**config.mk**
```make
export PLATFORM = ihp-sg13g2
export DESIGN_NAME = glue_logic_ws
export DESIGN_NICKNAME = d
export VERILOG_FILES = /design/src/rtl/glue_logic_ws.sv
export SDC_FILE = /design/constraint.sdc
export NUM_CORES = 1
export LEC_CHECK = 0
export ABC_CLOCK_PERIOD_IN_PS = 1500
export BUFFER_PORTS_ARGS = -buffer_cell sg13g2_buf_2
export CORE_MARGIN = 20
export CORE_UTILIZATION = 30
export DETAILED_ROUTE_END_ITERATION = 6
export GPL_ROUTABILITY_DRIVEN = 1
export GPL_TIMING_DRIVEN = 0
export PLACE_DENSITY = 0.63
export RECOVER_POWER = 25
export SYNTH_ARGS = -nofsm -noshare
export SYNTH_HDL_FRONTEND = slang
export SYNTH_SLANG_ARGS = --single-unit
```
**constraint.sdc**
```tcl
create_clock -name clk -period 1.5 [get_ports clk]
set_clock_uncertainty 0.15 [all_clocks]
set_input_delay 0.15 -clock clk [delete_from_list [all_inputs] [get_ports clk]]
set_output_delay 0.15 -clock clk [all_outputs]
set_load 0.02 [all_outputs]
```
**src/rtl/glue_logic_ws.sv**
```systemverilog
// Clocked memory-map decoder: registered one-hot chip selects for ROM / RAM banks / VRAM,
// per-region wait states before a one-cycle ready pulse, and an error pulse for ROM writes.
module glue_logic_ws #(
   parameter int                ADDR_W  = 20,
   parameter int                N_RAM   = 4,
   parameter logic [ADDR_W-1:0] ROM_TOP = 20'h03FFF,
   parameter logic [ADDR_W-1:0] VR_BASE = 20'hF0000,
   parameter int                WS_W    = 4,
   parameter int                WS_ROM  = 2,
   parameter int                WS_RAM  = 0,
   parameter int                WS_VR   = 1
) (
   input  logic              clk,
   input  logic              reset,
   input  logic              req,
   input  logic              we,
   input  logic [ADDR_W-1:0] addr,
   output logic              cs_rom,
   output logic [N_RAM-1:0]  cs_ram,
   output logic              cs_vr,
   output logic              ready,
   output logic              err,
   output logic              busy
);

   localparam int RB = $clog2(N_RAM);

   typedef enum logic [1:0] {
      IDLE   = 2'd0,
      ACCESS = 2'd1,
      ERROR  = 2'd2
   } state_t;

   state_t            state_q, state_d;
   logic [WS_W-1:0]   cnt_q, cnt_d;
   logic              cs_rom_q, cs_rom_d;
   logic [N_RAM-1:0]  cs_ram_q, cs_ram_d;
   logic              cs_vr_q, cs_vr_d;
   logic              ready_q, ready_d;
   logic              err_q, err_d;
   logic              busy_q, busy_d;

   logic              is_rom_s;
   logic              is_vr_s;
   logic [RB-1:0]     bank_s;
   logic [WS_W-1:0]   ws_s;

   // Address decode in priority order ROM > VRAM > RAM, plus the region's wait-state count
   always_comb begin
      is_rom_s = (addr <= ROM_TOP);
      is_vr_s  = (addr >= VR_BASE) && !is_rom_s;
      bank_s   = addr[ADDR_W-1 -: RB];
      if (is_rom_s) begin
         ws_s = WS_W'(WS_ROM);
      end else if (is_vr_s) begin
         ws_s = WS_W'(WS_VR);
      end else begin
         ws_s = WS_W'(WS_RAM);
      end
   end

   // Next-state and next-output logic; ready/err/busy are computed one cycle early so they leave flops
   always_comb begin
      state_d  = state_q;
      cnt_d    = cnt_q;
      cs_rom_d = cs_rom_q;
      cs_ram_d = cs_ram_q;
      cs_vr_d  = cs_vr_q;
      ready_d  = 1'b0;
      err_d    = 1'b0;
      case (state_q)
         IDLE: begin
            if (req) begin
               if (we && is_rom_s) begin
                  state_d = ERROR;
                  err_d   = 1'b1;
               end else begin
                  state_d  = ACCESS;
                  cnt_d    = ws_s;
                  cs_rom_d = is_rom_s;
                  cs_vr_d  = is_vr_s;
                  if (is_rom_s || is_vr_s) begin
                     cs_ram_d = '0;
                  end else begin
                     cs_ram_d = N_RAM'(1) << bank_s;
                  end
                  ready_d = (ws_s == '0);
               end
            end else begin
               state_d = IDLE;
            end
         end
         ACCESS: begin
            if (cnt_q != '0) begin
               cnt_d   = cnt_q - WS_W'(1);
               ready_d = (cnt_q == WS_W'(1));
            end else begin
               state_d  = IDLE;
               cs_rom_d = 1'b0;
               cs_ram_d = '0;
               cs_vr_d  = 1'b0;
            end
         end
         ERROR: begin
            state_d = IDLE;
         end
         default: begin
            state_d  = IDLE;
            cnt_d    = '0;
            cs_rom_d = 1'b0;
            cs_ram_d = '0;
            cs_vr_d  = 1'b0;
         end
      endcase
      busy_d = (state_d != IDLE);
   end

   // State and output registers; reset aborts any access in flight
   always_ff @(posedge clk) begin
      if (reset) begin
         state_q  <= IDLE;
         cnt_q    <= '0;
         cs_rom_q <= 1'b0;
         cs_ram_q <= '0;
         cs_vr_q  <= 1'b0;
         ready_q  <= 1'b0;
         err_q    <= 1'b0;
         busy_q   <= 1'b0;
      end else begin
         state_q  <= state_d;
         cnt_q    <= cnt_d;
         cs_rom_q <= cs_rom_d;
         cs_ram_q <= cs_ram_d;
         cs_vr_q  <= cs_vr_d;
         ready_q  <= ready_d;
         err_q    <= err_d;
         busy_q   <= busy_d;
      end
   end

   assign cs_rom = cs_rom_q;
   assign cs_ram = cs_ram_q;
   assign cs_vr  = cs_vr_q;
   assign ready  = ready_q;
   assign err    = err_q;
   assign busy   = busy_q;

endmodule

```
==> flow_summary.json, run 1 <==
{
  "status": "finished, final reports clean",
  "grt_pass1_vias": 773,
  "critical_path_class": "flop to flop",
  "yosysSeqAreaShare_pct": 47.9,
  "drt_wl_total_um": 2920,
  "gp_congestion": 0.475,
  "rows": 18,
  "clockRootBuffer": "buf_4",
  "die_w_um": 111,
  "start_util_pct": 31.7,
  "coreArea_sq_mm": 0.00483,
  "path_clk_slew_ns": 0.04,
  "fanout_violations": 0,
  "end_kind": "flop",
  "hp-class": "primary input to flop",
  "wl_per_cell_um": 22.4,
  "ys_top_cells_by_area": "dfrbpq_1 (48%), mux2_1 (7.1%), nor2b_1 (4.1%)",
  "synth_ff_type": "dfrbpq_1",
  "crit_fanout": 6,
  "maxCapViolations": 0,
  "syn_area_per_cell_sq_um": 16.8,
  "postCtsHoldBufs": 0,
  "drive_gt1_share_pct": 20.8,
  "clkPwrFrac_pct": 25.6,
  "die-height_um": 111,
  "vias_per_cell": 5.89,
  "synthesis.area_sq_mm": 0.00153,
  "nNetsFinal": 155,
  "synth.top_cell.area_share_pct": 47.9,
  "final_util_pct": 38.7,
  "cellLeakagePower_nw": 190,
  "taps": 0,
  "overflow": 0,
  "cp_data_required_time_ns": 1.42,
  "fin_crit_sh_pct": 85.8,
  "power_density_mw_per_mm2": 463,
  "setup_viol": 0,
  "rsz0062_at_grt": "no",
  "portBuffers": 18,
  "p_sw_share_pct": 17.4,
  "switching_power_uw": 151,
  "grt_max_degree": 9,
  "drt_iter0_markers": 119,
  "postCtsSetupRepairBufs": 0,
  "antenna_found_initial": 0,
  "htreeDepth": 2,
  "synth_cells": 91,
  "synth_top_area_cell": "dfrbpq_1",
  "cts-resized-gates": 0,
  "relSlewSlack_pct": 87.4,
  "post-route-min-period_ns": 1.29,
  "numCtsBuffers": 5,
  "p_comb_share_pct": 9.6,
  "drcViolationCount": 0,
  "ios": 33,
  "grt_use_total_pct": 3.48,
  "ys_types": 28,
  "pwr-share-seq_pct": 64.8,
  "maxSlewViolCount": 0,
  "cts_buffer_depth": 2,
  "arrival_ns": 1.20,
  "clk_latency_ns": 0.18,
  "vias": 766,
  "hold_violations": 0,
  "clock.fmax_mhz": 777,
  "clock_sinks": 15,
  "ir_drop_mv": 1.33,
  "first_pass_iters": 4,
  "grt_pass1_wl_um": 4670,
  "startpoint_type": "flop",
  "hpwl_um": 2330,
  "syn_to_final_growth_pct": 22.1,
  "ant_nets": 0,
  "die-area_sq_mm": 0.0124,
  "cts_tree": "built",
  "setup_tns_ns": 0,
  "intPower_uw": 715,
  "tightest_slew_ns": 0.316,
  "antenna_cells": 0,
  "ys_warn_count": 1,
  "ys_ff_latch": 15
}
metal layers:
layer	track usage, %	vias up	wire length, um
Metal1	-	400	-
Metal2	9.07	338	1520
Metal3	5.32	28	1300
Metal4	0	0	95
Metal5	0	-	0
registers in the layout (all words and copies together) (netlist names):
signal	count
busy	1
cs_ram	4
cnt_q	4
err	1
cs_vr	1
ready	1
cs_rom	1
state_q	2
critical path: stages, from the launching register on:
cell and delay, ns:
dfrbpq_1 0.23, nor4_2 0.21, nor2_2 0.08, nor3_2 0.27
mux2_1 0.23
power by group through the flow:
stage	registers, mW	clock network (mW)	logic [mW]
floorplan	0.571	0	0.0503
global placement	0.567	0	0.0821
detailed placement	0.568	0	0.0833
CTS	0.562	0.229	0.0839
global route	0.562	0.242	0.0909
finish	0.562	0.222	0.0830
worst paths after layout:
path	slack (ns)	to	startpoint	cells after the start
max reg2reg	0.21	cs_ram[2]$_SDFFE_PP0P_	cnt_q[0]$_SDFFE_PP0P_	4
min	0.03	err$_SDFF_PP0_	req	3
min reg2reg	0.17	cnt_q[3]$_SDFFE_PP0P_	cnt_q[3]$_SDFFE_PP0P_	2
max	0.21	cs_ram[2]$_SDFFE_PP0P_	cnt_q[0]$_SDFFE_PP0P_	4
through the flow:
step,cells,area (sq um),hold WS [ns],power (mW),setup WS (ns)
finish,130,1870,0.0343,0.867,0.212
global route,130,1870,0.0315,0.895,0.141
CTS,130,1880,0.0240,0.875,0.224
detailed placement,124,1810,0.163,0.651,0.216
global placement,123,1800,0.144,0.650,0.237
floorplan,105,1630,0.109,0.621,0.391
cells in the mapped netlist, types with 2 or more instances:
master / number
nor3_1: 7
and4_1: 2
and3_1: 2
nand3_1: 4
dfrbpq_1: 15
and2_1: 2
inv_1: 3
nor2_2: 3
nand2_1: 4
or2_1: 4
nor4_2: 2
nor2b_1: 7
nand2b_1: 3
a221oi_1: 3
mux2_1: 6
a21oi_1: 5
nor2_1: 8
cell families (layout without fill, tap and decap cells):
kind of cell	Yosys count	in the layout	share of synthesized area (%)
multiplexers	6	6	7.10
AND/OR/NAND/NOR	53	53	34.4
AO/OA/AOI/OAI	11	11	7.93
flip-flops	15	15	47.9
other	1	15	0.473
buffers and inverters	5	30	2.13
cell usage in the layout (no fill, tap or decap), drive strengths merged:
master  count
nand2b      3
a21o        1
nand3       4
a21oi       5
or2         4
and2        3
and4        3
o21ai       1
dfrbpq     15
and3        2
nor2b       7
inv         5
nor4        3
buf        25
nand4       1
nor2       11
nor3        8
nand2       4
tiehi      15
a221oi      3
mux2        6
a22oi       1
layout make-up:
cell class | instances | area [sq um]
buffer | 1 | 9.07
fill | 320 | 2960
tie | 15 | 109
sequential | 15 | 735
clock buffer | 5 | 72.6
timing repair buffer | 19 | 160
clock inverter | 1 | 5.44
inverter | 4 | 23.6
multi-input combinational | 70 | 758
Power figures use the tool's default switching activity.
==> run 2, diff against run 1 <==
Settings changed: ABC_AREA from default to 1, SLEW_MARGIN from default to 20.
==> run 2 against run 1 <==
  * First-iteration DRC count shrank 59%
  * Via count fell by 0.13%
  * Hold slack lost 0.032 ns
  * Critical path type unchanged
  * Fmax rose by 6.6%
  * Largest power group unchanged
  * Setup slack improved by 0.080 ns
  * Core utilization increased by 0.23 points
  * Sequential share of layout area is essentially flat
  * Area after synthesis decreased by 1.2%
==> flow_summary.json, run 2 <==
{
  "status": "finished, final reports clean",
  "ios": 33,
  "gp_congestion": 0.472,
  "synth_most_common_cell": "nand2_1",
  "tightest_slew_ns": 0.173,
  "ir_drop_mv": 2.64,
  "end_kind": "flop",
  "start_util_pct": 31.6,
  "die_w_um": 111,
  "power_density_mw_per_mm2": 506,
  "syn_to_final_growth_pct": 23.5,
  "totalPowerFinal_uw": 947,
  "coreArea_sq_mm": 0.00480,
  "clock.fmax_mhz": 828,
  "crit_family": "simple AND/OR/NAND/NOR gates",
  "hold_violations": 0,
  "syn_area_per_cell_sq_um": 14.3,
  "nNetsFinal": 171,
  "final_common_cell": "nand2_1",
  "first_pass_iters": 4,
  "synth_ff_type": "dfrbpq_1",
  "setup_viol": 0,
  "rows": 18,
  "ant_nets": 0,
  "clockRootBuffer": "buf_4",
  "cp_data_required_time_ns": 1.42,
  "relSlewSlack_pct": 93.1,
  "vias_per_cell": 5.24,
  "taps": 0,
  "clkPwrFrac_pct": 23.2,
  "hp-class": "primary input to flop",
  "ys_top_cells_by_area": "dfrbpq_1 (49%), nand2_1 (10%), nor2_1 (7.7%)",
  "fillerInstances": 323,
  "antenna_found_initial": 0,
  "p_comb_share_pct": 14.7,
  "grtUsagemetal2_pct": 10.2,
  "die-height_um": 111,
  "ys_warn_count": 1,
  "fin_crit_sh_pct": 80.5,
  "cpMostUsedCell": "nor2_2",
  "wl_per_cell_um": 18.6,
  "grt_pass1_wl_um": 4640,
  "drt_wl_total_um": 2710,
  "arrival_ns": 1.13,
  "p_sw_share_pct": 20.0,
  "path_cells": "nor2_2 > nand2_2 > o21ai_1 > buf_4 > inv_4 > nor2_2 > nand2_1 > nor2b_1",
  "grt_use_metal3_pct": 4.67,
  "maxSlewViolCount": 0,
  "synth_top_area_cell": "dfrbpq_1",
  "overflow": 0,
  "startpoint_type": "flop",
  "path_clk_slew_ns": 0.04,
  "clock_sinks": 15,
  "crit_path_top_delay_cell": "dfrbpq_1",
  "maxCapViolations": 0,
  "multi_input_area_sq_um": 699,
  "grt_max_degree": 9,
  "grt_pass1_vias": 781,
  "drive_gt1_share_pct": 19.9,
  "rsz0062_at_grt": "no",
  "die-area_sq_mm": 0.0123,
  "ys_types": 22,
  "pwr-share-seq_pct": 62.1,
  "intPower_uw": 757,
  "clk_latency_ns": 0.19,
  "cts_tree": "built",
  "htreeDepth": 2,
  "antenna_cells": 0,
  "post-route-min-period_ns": 1.21,
  "crit_fanout": 8,
  "crit_buf_inv": 2,
  "hpwl_um": 2190,
  "drt_iter0_markers": 49,
  "drcViolationCount": 0,
  "ys_top_cells_by_count": "nand2_1 (21), nor2_1 (16), dfrbpq_1 (15), inv_1 (9), nand3_1 (7)",
  "regArea_sq_um": 735,
  "ys_ff_latch": 15,
  "setup_tns_ns": 0,
  "synth.top_cell.area_share_pct": 48.5,
  "cellLeakagePower_nw": 189,
  "numCtsBuffers": 5,
  "portBuffers": 18,
  "critical_path_class": "flop to flop",
  "yosysSeqAreaShare_pct": 48.5,
  "cp_slowest_stage_delay_ns": 0.21,
  "grt_use_total_pct": 3.53,
  "most-common-layout-cells": "nand2_1 (21), nor2_1 (16), dfrbpq_1 (15), tiehi (15), buf_2 (12)",
  "synth_cells": 106,
  "cts_buffer_depth": 2,
  "vias": 765,
  "cts-resized-gates": 0,
  "switching_power_uw": 190,
  "metal4_usage_pct": 0,
  "synthesis.area_sq_mm": 0.00152,
  "top_usage_layer": "Metal2",
  "fanout_violations": 0
}
==> run 2: cell types whose count changed after synthesis, sizes merged, moves of 4 or more <==
cell and delta:
nor3 -4, nor2 +10, inv +6, nand2 +20, or2 -4, mux2 -6
==> run 2: cell families (layout without fill, tap and decap cells) <==
group	after synthesis	count (layout)	synth area share, %
AOI/OAI and AO/OA	10	10	6.58
xor gates and xnor gates	2	2	1.92
buffers and inverters	11	37	4.91
DFF	15	15	48.5
other	1	15	0.479
and+or+nand+nor	67	67	37.6
==> run 2: worst min-delay path, stage by stage <==
cell	delay (ns)
buf_2	0.06
nand2_2	0.06
nor3_1	0.04
==> run 2: path summary, 6_finish.rpt <==
kind	cells past startpoint	slack [ns]	endpoint	startpoint
max	8	0.29	cs_ram[1]$_SDFFE_PP0P_	cnt_q[0]$_SDFFE_PP0P_
min	3	0.003	state_q[1]$_SDFF_PP0_	we
max reg2reg	8	0.29	cs_ram[1]$_SDFFE_PP0P_	cnt_q[0]$_SDFFE_PP0P_
min reg2reg	2	0.15	cs_ram[0]$_SDFFE_PP0P_	cs_ram[0]$_SDFFE_PP0P_
==> run 2: layer usage <==
layer   vias to the layer above  wire length (um)
Metal1                      419                 -
Metal2                      342              1680
Metal3                        4              1000
Metal4                        0                25
Metal5                        -                 0
==> run 2: power by group through the flow <==
stage	registers (mW)	clock network [mW]	logic, mW
after CTS	0.588	0.225	0.143
after floorplan	0.603	0	0.0852
after global routing	0.590	0.242	0.160
after global placement	0.593	0	0.136
after detailed placement	0.594	0	0.141
final	0.588	0.219	0.139
==> run 2: layout make-up <==
type                    instances  share of cell area [%]
plain buffers                   1                   0.776
clock buffers                   5                    3.88
flip-flops and latches         15                    39.3
clock inverters                 1                   0.291
tie cells                      15                    5.82
inverters                      10                    3.20
repair buffers                 20                    9.41
multi-input cells              79                    37.3
==> run 2: through the flow <==
step                      hold slack, ns  setup WS (ns)  utilization [%]  area, sq um  std cells
after floorplan                   0.0527          0.434                -         1620        120
after global placement             0.147          0.319             37.1         1780        138
after detailed placement           0.151          0.295             37.2         1790        139
after CTS                       0.000148          0.289             39.2         1880        146
after global routing             0.00245          0.177             39.0         1870        146
final                            0.00251          0.292             39.0         1870        146
==> run 2: timing repair <==
action                                 4_1_cts  5_1_grt
endpoints found under the hold margin        6        0
setup buffers                                0        0
hold buffers                                 1        0
